--- src/rtl/seg_scan_ctrl_pkg.sv ---
// Shared board header for the Nexys3 7-segment display: segment bit order,
// hex glyph table and scan state encodings.
package seg_scan_ctrl_pkg;

    // Bit positions within the {dp,g,f,e,d,c,b,a} segment byte.
    localparam int unsigned SEG_A  = 0;
    localparam int unsigned SEG_B  = 1;
    localparam int unsigned SEG_C  = 2;
    localparam int unsigned SEG_D  = 3;
    localparam int unsigned SEG_E  = 4;
    localparam int unsigned SEG_F  = 5;
    localparam int unsigned SEG_G  = 6;
    localparam int unsigned SEG_DP = 7;

    // Hex glyphs as {g..a}, 1 = lit.
    localparam logic [6:0] HEX7_TABLE [16] = '{
        7'h3F, 7'h06, 7'h5B, 7'h4F, 7'h66, 7'h6D, 7'h7D, 7'h07,
        7'h7F, 7'h6F, 7'h77, 7'h7C, 7'h39, 7'h5E, 7'h79, 7'h71
    };

    typedef enum logic {
        S_ON    = 1'b0,
        S_BLANK = 1'b1
    } scan_state_e;

    function automatic logic [6:0] hex7(input logic [3:0] value);
        return HEX7_TABLE[value];
    endfunction

endpackage

--- src/rtl/seg_scan_ctrl_if.sv ---
// Display request (from the register block or debug mux) and the
// resulting segment/anode pin drive.
interface seg_scan_ctrl_if;

    logic [3:0]  en;
    logic        mode;
    logic [15:0] data_text;
    logic [31:0] data_graphic;
    logic [3:0]  dot;

    logic [7:0]  segment;
    logic [3:0]  anode;
    logic        frame_done;

    modport master (
        output en, mode, data_text, data_graphic, dot,
        input  segment, anode, frame_done
    );

    modport slave (
        input  en, mode, data_text, data_graphic, dot,
        output segment, anode, frame_done
    );

endinterface

--- src/rtl/hex7seg_decode.sv ---
// Combinational hex digit to 7-segment glyph decoder, active-high {g..a}.
module hex7seg_decode
    import seg_scan_ctrl_pkg::*;
(
    input  logic [3:0] value,
    output logic [6:0] seg
);

    assign seg = hex7(value);

endmodule

--- src/rtl/seg_scan_ctrl.sv ---
// Time-multiplexed scan controller for the 4-digit common-anode display.
// A frame-coherent snapshot of the request is shown one digit at a time,
// each ON slot followed by an all-dark slot to suppress ghosting.
module seg_scan_ctrl
    import seg_scan_ctrl_pkg::*;
#(
    parameter int unsigned DIGIT_CYCLES = 100000,
    parameter int unsigned BLANK_CYCLES = 2000,
    parameter int unsigned CNT_BITS     = $clog2(DIGIT_CYCLES)
) (
    input  logic          clk,
    input  logic          rst,
    seg_scan_ctrl_if.slave bus
);

    localparam logic [CNT_BITS-1:0] BLANK_LOAD = CNT_BITS'(BLANK_CYCLES - 1);
    localparam logic [CNT_BITS-1:0] ON_LOAD    = CNT_BITS'(DIGIT_CYCLES - BLANK_CYCLES - 1);

    scan_state_e         state_q;
    logic [CNT_BITS-1:0] cnt_q;
    logic [1:0]          digit_q;
    logic [1:0]          digit_next;

    logic [3:0]          snap_en_q;
    logic                snap_mode_q;
    logic [15:0]         snap_text_q;
    logic [31:0]         snap_graphic_q;
    logic [3:0]          snap_dot_q;

    logic                frame_done_q;
    logic [7:0]          segment_q;
    logic [3:0]          anode_q;

    logic [6:0]          hex_seg;
    logic [7:0]          lit_text;
    logic [7:0]          lit_graphic;

    assign digit_next = digit_q + 2'd1;

    hex7seg_decode u_hex7seg_decode (
        .value (snap_text_q[{digit_q, 2'b00} +: 4]),
        .seg   (hex_seg)
    );

    assign lit_graphic = snap_graphic_q[{digit_q, 3'b000} +: 8];

    // Text-mode pattern for the current digit, dp taken from the snapshot.
    always_comb begin
        lit_text                = '0;
        lit_text[SEG_G:SEG_A]   = hex_seg;
        lit_text[SEG_DP]        = snap_dot_q[digit_q];
    end

    // Slot sequencer: blank/ON down-counter, digit rotation and frame snapshot.
    always_ff @(posedge clk) begin
        if (rst) begin
            state_q        <= S_BLANK;
            cnt_q          <= BLANK_LOAD;
            digit_q        <= 2'd3;
            snap_en_q      <= '0;
            snap_mode_q    <= 1'b0;
            snap_text_q    <= '0;
            snap_graphic_q <= '0;
            snap_dot_q     <= '0;
            frame_done_q   <= 1'b0;
        end else begin
            frame_done_q <= 1'b0;
            case (state_q)
                S_BLANK: begin
                    if (cnt_q == '0) begin
                        state_q <= S_ON;
                        digit_q <= digit_next;
                        cnt_q   <= ON_LOAD;
                        // Wrapping to digit 0 marks the frame boundary.
                        if (digit_next == 2'd0) begin
                            snap_en_q      <= bus.en;
                            snap_mode_q    <= bus.mode;
                            snap_text_q    <= bus.data_text;
                            snap_graphic_q <= bus.data_graphic;
                            snap_dot_q     <= bus.dot;
                            frame_done_q   <= 1'b1;
                        end
                    end else begin
                        cnt_q <= cnt_q - 1'b1;
                    end
                end
                S_ON: begin
                    if (cnt_q == '0) begin
                        state_q <= S_BLANK;
                        cnt_q   <= BLANK_LOAD;
                    end else begin
                        cnt_q <= cnt_q - 1'b1;
                    end
                end
            endcase
        end
    end

    // Registered pin drive, one cycle behind the sequencer state.
    always_ff @(posedge clk) begin
        if (rst) begin
            anode_q   <= 4'hF;
            segment_q <= 8'hFF;
        end else if (state_q != S_ON || !snap_en_q[digit_q]) begin
            anode_q   <= 4'hF;
            segment_q <= 8'hFF;
        end else begin
            anode_q   <= ~(4'b0001 << digit_q);
            segment_q <= snap_mode_q ? ~lit_graphic : ~lit_text;
        end
    end

    assign bus.segment    = segment_q;
    assign bus.anode      = anode_q;
    assign bus.frame_done = frame_done_q;

endmodule

--- src/flat_wrapper.sv ---
// flat-port wrapper written by rule: the top's interface ports become plain ports
module seg_scan_ctrl_flat import seg_scan_ctrl_pkg::*;
#(
    parameter int unsigned DIGIT_CYCLES = 100000,
    parameter int unsigned BLANK_CYCLES = 2000,
    parameter int unsigned CNT_BITS     = $clog2(DIGIT_CYCLES)
)
  (clk, rst, bus_en, bus_mode, bus_data_text, bus_data_graphic, bus_dot, bus_segment, bus_anode, bus_frame_done);
  seg_scan_ctrl_if bus_i ();
  input  logic clk;
  input  logic rst;
  input wire logic [$bits(bus_i.en)-1:0] bus_en;
  input wire logic [$bits(bus_i.mode)-1:0] bus_mode;
  input wire logic [$bits(bus_i.data_text)-1:0] bus_data_text;
  input wire logic [$bits(bus_i.data_graphic)-1:0] bus_data_graphic;
  input wire logic [$bits(bus_i.dot)-1:0] bus_dot;
  output wire logic [$bits(bus_i.segment)-1:0] bus_segment;
  output wire logic [$bits(bus_i.anode)-1:0] bus_anode;
  output wire logic [$bits(bus_i.frame_done)-1:0] bus_frame_done;
  assign bus_i.en = bus_en;
  assign bus_i.mode = bus_mode;
  assign bus_i.data_text = bus_data_text;
  assign bus_i.data_graphic = bus_data_graphic;
  assign bus_i.dot = bus_dot;
  assign bus_segment = bus_i.segment;
  assign bus_anode = bus_i.anode;
  assign bus_frame_done = bus_i.frame_done;
  seg_scan_ctrl #(.DIGIT_CYCLES(DIGIT_CYCLES), .BLANK_CYCLES(BLANK_CYCLES), .CNT_BITS(CNT_BITS)) u_core (.clk(clk), .rst(rst), .bus(bus_i));
endmodule
--- config.mk ---
export PLATFORM = asap7
export DESIGN_NAME = seg_scan_ctrl_flat
export DESIGN_NICKNAME = d
export VERILOG_FILES = /design/src/rtl/seg_scan_ctrl_pkg.sv /design/src/rtl/seg_scan_ctrl_if.sv /design/src/rtl/hex7seg_decode.sv /design/src/rtl/seg_scan_ctrl.sv /design/src/flat_wrapper.sv
export SDC_FILE = /design/constraint.sdc
export NUM_CORES = 1
export LEC_CHECK = 0
export BUFFER_PORTS_ARGS = -buffer_cell BUFx2_ASAP7_75t_R
export CELL_PAD_IN_SITES_DETAIL_PLACEMENT = 1
export CELL_PAD_IN_SITES_GLOBAL_PLACEMENT = 1
export CORE_MARGIN = 1.2
export CORE_UTILIZATION = 45
export CORNER = TC
export DETAILED_ROUTE_END_ITERATION = 8
export HOLD_SLACK_MARGIN = 6.0
export MAX_ROUTING_LAYER = M5
export PLACE_DENSITY = 0.87
export REMOVE_ABC_BUFFERS = 1
export SYNTH_ARGS = -nofsm -noshare
export SYNTH_HDL_FRONTEND = slang
export SYNTH_SLANG_ARGS = --single-unit
--- constraint.sdc ---
# times in ps, capacitances in fF
create_clock -name clk -period 820 [get_ports clk]
set_clock_uncertainty 20 [all_clocks]
set_input_delay 82 -clock clk [delete_from_list [all_inputs] [get_ports clk]]
set_output_delay 82 -clock clk [all_outputs]
set_load 1 [all_outputs]
==> results.toml, run 1 <==
[min_path]
hp-class = "input pin to flip-flop"

[synth]
ys_types = 33
netlist_area_um2 = 61.6
synth_xor_area_share_pct = 4.17
async_flop_share_pct = 0
synth_comb_area_leader = "compound AO/OA/AOI/OAI gates"
yosysMostFrequentCell = "DFFHQNx1"
yosysTopAreaCell = "DFFHQNx1"
synth-adder-area-share_pct = 0.213
synth_top_area_share_pct = 42.6
synth-seq-area-share_pct = 42.6
ys_top_cells_by_count = "DFFHQNx1 (90), NAND2x1 (82), OA211x2 (73)"
synth_compound_area_share_pct = 23.1
synth_area_leaders = "DFFHQNx1 (43%), OA211x2 (14%), NAND2x1 (12%)"
synthCells = 441
ys.flop_type = "DFFHQNx1"
synthSimpleGateAreaFrac_pct = 22.9
syn_avg_cell_area_um2 = 0.140
yosysWarnings = 1
ys_ff_latch = 90

[setup_path]
criticalPathCategory = "flip-flop to flip-flop"
critPathLaunchType = "flip-flop"
critPathMaxStageDelay_ps = 73
path_cells = "AND5x2, AND5x2, NAND2x2, OR3x1, BUFx3, NAND2x1, OA211x2"
cp_max_fo = 61
crit_required_ps = 853
critical_path_arrival_ps = 443
cp_slowest_cell = "DFFHQNx1"
endpoint_kind = "flip-flop"
crit_top_cell = "AND5x2"

[die]
die_w_um = 14.1
ios = 72
dieArea_um2 = 199
rows = 42
core_area_um2 = 132
die_y_um = 14.1
start_util_pct = 46.8

[final_layout]
drive_gt1_share_pct = 47.4
syn_to_final_growth_pct = 10.2
final_core_util_pct = 51.5
finalNetCount = 556
n_antenna_cell = 0
seq_area_um2 = 26.2
nFillCells = 884
multiInputGateArea_um2 = 31.0

[placed_design]
pre_cts_ws_ps = 409
place.gp.congestion = 0.585
dpl.hpwl_um = 799
io_buffers = 71

[sta]
drv_slew = 0
slew_headroom_pct = 31.0
rsz0062_at_grt = "false"
post-route-min-period_ps = 410
fmax_mhz = 2440
hold_violations = 0
holdWs_ps = 19.8
finalCritPeriodShare_pct = 50.0
tns_ps = 0
finalSetupViolCount = 0
post-route-worst-setup-slack_ps = 410
worst_pin_slew_ps = 221

[clock_network]
cts_tree = "built"
ctsHoldBuffers = 0
clk_latency_ps = 66
clk_pin_slew_ps = 24
post_cts.repair.setup_buffers = 0
clock-root-buffer = "BUFx4"
numCtsBuffers = 9
ctsHtreeMaxLevel = 3
cts_sinks = 90
cts_resized = 0
cts_buffer_depth = 2

[power_and_ir_drop]
internal_power_w = 0.000161
power_density_mw_per_mm2 = 3020
power_frac_comb_pct = 3.7
ir_drop_mv = 1.11
p_seq_share_pct = 63.5
netSwitchingFraction_pct = 21.5
p_leak_nw = 67.9
p_switching_w = 0.0000440
p_clk_share_pct = 32.8

[global_route]
grt_pass1_vias = 3933
grt_start_max_net_pins = 69
grt.overflow.total = 0
grt_pass1_wl_um = 1830
gr-usage-all-layers_pct = 9.38

[route]
wirelength_um = 1140
avgRoutedWirePerCell_um = 1.95
ant_nets = 0
dr.first_iter.drc_count = 109
num_vias = 3962
first_pass_iters = 4
via_per_inst = 6.78
drc = 0

[outcome]
status = "finished clean"

[flow_run]
maxCapViolations = 0
==> through the flow <==
step | cell area [µm²] | std cells | total power (W)
CTS | 67.8 | 584 | 0.000206
floorplan | 58.6 | 412 | 0.000138
detailed placement | 66.5 | 570 | 0.000143
finish | 67.8 | 584 | 0.000205
global route | 67.8 | 584 | 0.000210
global placement | 66.5 | 570 | 0.000143
==> cell type report <==
class | count | area share (%)
repair buffers | 74 | 8.02
clock buffers | 14 | 1.96
well taps | 84 | 3.61
inverters | 30 | 1.96
flip-flops and latches | 90 | 38.7
multi-input cells | 292 | 45.8
==> worst paths after layout <==
path                         startpoint                                     to  slack (ps)  depth (start not counted)
min reg2reg  u_core.cnt_q[7]$_SDFF_PP1_             u_core.cnt_q[7]$_SDFF_PP1_          52                          2
min                                 rst            u_core.cnt_q[16]$_SDFF_PP0_          20                          2
max          u_core.cnt_q[0]$_SDFF_PP1_  u_core.snap_graphic_q[3]$_SDFFE_PP0P_         410                          7
max reg2reg  u_core.cnt_q[0]$_SDFF_PP1_  u_core.snap_graphic_q[3]$_SDFFE_PP0P_         410                          7
==> metal layers <==
layer  track usage, %  wire length (µm)  up-vias
M7                  -                 0        -
M3               12.9               519      159
M6                  -                 0        0
M4               1.85                57       49
M5               3.81                60        0
M1                  -                 -     1633
M2               16.9               500     2121
==> power groups by stage <==
stage / clock [W] / combinational, W / sequential [W]
2_1_floorplan: 0 / 0.00000222 / 0.000135
3_3_place_gp: 0 / 0.00000758 / 0.000135
3_5_place_dp: 0 / 0.00000764 / 0.000135
4_1_cts: 0.0000679 / 0.00000766 / 0.000130
5_1_grt: 0.0000722 / 0.00000803 / 0.000130
6_report: 0.0000671 / 0.00000759 / 0.000130
==> state kept, by name, summed over array words and instances (netlist names) <==
signal	count
u_core.bus.anode	4
u_core.bus.frame_done	1
u_core.bus.segment	8
u_core.cnt_q	17
u_core.digit_q	2
u_core.snap_dot_q	4
u_core.snap_en_q	4
u_core.snap_graphic_q	32
u_core.snap_mode_q	1
u_core.snap_text_q	16
u_core.state_q	1
==> cells by family after synthesis <==
logic type,after synthesis
buffers and inverters,59
and+or+nand+nor,154
DFF,90
adders and majority gates,1
xor gates and xnor gates,16
AOI/OAI and AO/OA,121
==> worst max-delay path: cells and delay by family, from the launching register on <==
kind                   cells  cell delay [ps]
AOI/OAI and AO/OA          1               32
buffers and inverters      1               65
DFF                        1               73
and+or+nand+nor            5              184
==> layout by cell type (no fill, tap or decap), drive strengths merged <==
| cell type | synthesis | routed |
|---|---|---|
| NAND2 | 83 | 83 |
| OA222 | 3 | 3 |
| AND3 | 10 | 10 |
| AOI21 | 1 | 1 |
| XOR2 | 7 | 7 |
| AND4 | 3 | 3 |
| DFFHQN | 90 | 90 |
| OR3 | 9 | 9 |
| OR4 | 1 | 1 |
| AO21 | 20 | 20 |
| OA211 | 73 | 73 |
| OR2 | 10 | 10 |
| AND2 | 27 | 27 |
| NOR2 | 7 | 7 |
| INV | 30 | 30 |
| AOI211 | 1 | 1 |
| OA22 | 1 | 1 |
| OAI21 | 3 | 3 |
| OA21 | 10 | 10 |
| AO211 | 4 | 4 |
| XNOR2 | 9 | 9 |
| AND5 | 3 | 3 |
| NAND3 | 1 | 1 |
| AO221 | 4 | 4 |
| MAJ | 1 | 1 |
| AO22 | 1 | 1 |
| BUF | 29 | 88 |
Power figures use the tool's default switching activity.
==> run 2: changes to the inputs <==
Settings changed: ABC_AREA set to 1.
Clock period 820 ps to 390 ps, I/O delays scaled along.
==> results.toml, run 2 <==
[outcome]
status = "finished clean"

[final_layout]
layout_common_cells = "BUFx2 (212), NAND2x1 (115), DFFHQNx1 (90), INVx1 (86), AOI21x1 (80)"
mostFrequentLayoutCell = "BUFx2"
nFillCells = 1196
top_regs = "u_core.snap_graphic_q x32, u_core.cnt_q x17, u_core.snap_text_q x16"
n_antenna_cell = 0
syn_to_final_growth_pct = 25.3
largest_reg_flops = 32
finalNetCount = 856
drive_gt1_share_pct = 32.9
top_register = "u_core.snap_graphic_q"

[sta]
drv_slew = 0
slew_headroom_pct = 56.9
finalCritPeriodShare_pct = 92.7
finalSetupViolCount = 0
rsz0062_at_grt = "false"
worst_pin_slew_ps = 138
post-route-worst-setup-slack_ps = 28.5
fmax_mhz = 2770
hold_violations = 0
post-route-min-period_ps = 362

[clock_network]
cts_buffer_depth = 2
cts_tree = "built"
numCtsBuffers = 9
clk_pin_slew_ps = 29
cts_sinks = 90
post_cts.repair.setup_buffers = 0
ctsHtreeMaxLevel = 3
clock-root-buffer = "BUFx4"
clk_latency_ps = 67

[synth]
syn_avg_cell_area_um2 = 0.123
async_flop_share_pct = 0
netlist_area_um2 = 73.3
ys_types = 31
synth-seq-area-share_pct = 35.8
ys.flop_type = "DFFHQNx1"
yosysMostFrequentCell = "NAND2x1"
ys_top_cells_by_count = "NAND2x1 (115), DFFHQNx1 (90), INVx1 (87)"
synth_area_leaders = "DFFHQNx1 (36%), NAND2x1 (14%), AOI21x1 (13%)"
ys_ff_latch = 90
yosysWarnings = 1
synth_top_area_share_pct = 35.8
yosysTopAreaCell = "DFFHQNx1"
synthCells = 597

[placed_design]
io_buffers = 71
pre_cts_ws_ps = 36.4
dpl.hpwl_um = 1060
place.gp.congestion = 0.557

[power_and_ir_drop]
netSwitchingFraction_pct = 23.5
power_frac_comb_pct = 8.8
ir_drop_mv = 2.09
p_clk_share_pct = 35.1
internal_power_w = 0.000371
p_seq_share_pct = 56.2
p_leak_nw = 85.3
power_density_mw_per_mm2 = 5270
p_switching_w = 0.000114
total_power_w = 0.000484

[global_route]
grt.m2_usage_pct = 18.6
grtUsagem3_pct = 20.5
grt_pass1_vias = 5760
grt.overflow.total = 0
grt.busiest_layer = "M3"
grt_start_max_net_pins = 62
grt_pass1_wl_um = 2730
grtUsagem4_pct = 1.87
gr-usage-all-layers_pct = 11.9

[route]
num_vias = 5599
drc = 0
wirelength_um = 1670
avgRoutedWirePerCell_um = 1.87
dr.first_iter.drc_count = 86
first_pass_iters = 4
via_per_inst = 6.26
ant_nets = 0

[die]
core_area_um2 = 158
die_y_um = 15.2
die_w_um = 15.2
ios = 72
dieArea_um2 = 230
rows = 46
start_util_pct = 46.5

[setup_path]
r2r-end = "u_core.snap_graphic_q[4]$_SDFFE_PP0P_"
worstSetupEndpoint = "u_core.snap_graphic_q[4]$_SDFFE_PP0P_"
criticalPathCategory = "flip-flop to flip-flop"
path_cells = "NAND2x1, NOR2x1, NAND2x1, NOR2x2, NAND3x2, NOR2x1, BUFx6f, NAND2x1, BUFx2, AOI21x1"
r2r_cells = 10
cp_max_fo = 40
crit_path_start = "u_core.cnt_q[8]$_SDFF_PP1_"
critical_path_arrival_ps = 403
r2r_start = "u_core.cnt_q[8]$_SDFF_PP1_"
critPathMaxStageDelay_ps = 76
crit_required_ps = 431
ff2ff_setup_slack_ps = 28
crit_top_cell = "NAND2x1"
critPathLaunchType = "flip-flop"
endpoint_kind = "flip-flop"
cp_slowest_cell = "DFFHQNx1"

[min_path]
hp-class = "input pin to flip-flop"

[flow_run]
maxCapViolations = 0
run 2: cells by family (layout without fill, tap and decap cells):
logic type | Yosys count | after routing | share of synthesized area (%)
AOI/OAI and AO/OA | 191 | 191 | 30.7
and+or+nand+nor | 186 | 186 | 23.3
xor gates and xnor gates | 4 | 4 | 0.875
DFF | 90 | 90 | 35.8
buffers and inverters | 126 | 331 | 9.27
run 2: repair_timing:
item / in CTS / in global routing
gates resized for setup: 0 / 0
hold buffers: 130 / 9
endpoints found under the hold margin: 59 / 9
run 2: final cells by class:
cell class	count	area [µm²]	area share [%]
multi-input cells	381	40.3	43.8
flip-flops and latches	90	26.2	28.6
repair buffers	224	16.8	18.3
inverters	91	4.05	4.41
well taps	92	2.68	2.92
clock buffers	14	1.55	1.68
clock inverters	2	0.219	0.238
run 2: power groups by stage:
stage | Combinational (W) | Clock, W | Sequential (W)
after global routing | 0.0000445 | 0.000180 | 0.000272
after global placement | 0.0000207 | 0 | 0.000284
after CTS | 0.0000403 | 0.000170 | 0.000272
after detailed placement | 0.0000210 | 0 | 0.000284
final | 0.0000424 | 0.000170 | 0.000272
after floorplan | 0.00000254 | 0 | 0.000284
run 2: per-layer routing:
layer / routed length, µm / vias up
M5: 66 / 0
M7: 0 / -
M1: - / 2307
M4: 78 / 55
M2: 620 / 3056
M6: 0 / 0
M3: 906 / 181
run 2: critical path: cells and delay by family, from the launching register on:
kind	cells	cell delay, ps
buffers and inverters	2	55
AO/OA/AOI/OAI	1	9
AND/OR/NAND/NOR	7	164
flip-flops	1	76
run 2: how the worst min path moves through the flow:
| stage | start | endpoint | slack, ps | depth (start not counted) |
|---|---|---|---|---|
| floorplan | rst | u_core.cnt_q[13]$_SDFF_PP0_ | 14 | 1 |
| global placement | u_core.snap_graphic_q[31]$_SDFFE_PP0P_ | u_core.snap_graphic_q[31]$_SDFFE_PP0P_ | 43 | 3 |
| detailed placement | u_core.snap_graphic_q[31]$_SDFFE_PP0P_ | u_core.snap_graphic_q[31]$_SDFFE_PP0P_ | 44 | 3 |
| CTS | bus_data_graphic[18] | u_core.snap_graphic_q[18]$_SDFFE_PP0P_ | 6 | 5 |
| global route | bus_data_graphic[0] | u_core.snap_graphic_q[0]$_SDFFE_PP0P_ | 6 | 5 |
| finish | bus_en[1] | u_core.snap_en_q[1]$_SDFFE_PP0P_ | 8 | 5 |
run 2: per-stage QoR:
stage | TNS [ps] | cell area, µm² | cells | hold WS [ps] | util, %
2_1_floorplan | -33211 | 70.6 | 562 | 13.7 | -
3_3_place_gp | 0 | 80.0 | 739 | 42.7 | 50.7
3_5_place_dp | 0 | 80.0 | 739 | 43.8 | 50.7
4_1_cts | 0 | 91.2 | 885 | 6.02 | 57.9
5_1_grt | 0 | 91.9 | 894 | 6.04 | 58.3
6_report | 0 | 91.9 | 894 | 7.90 | 58.3
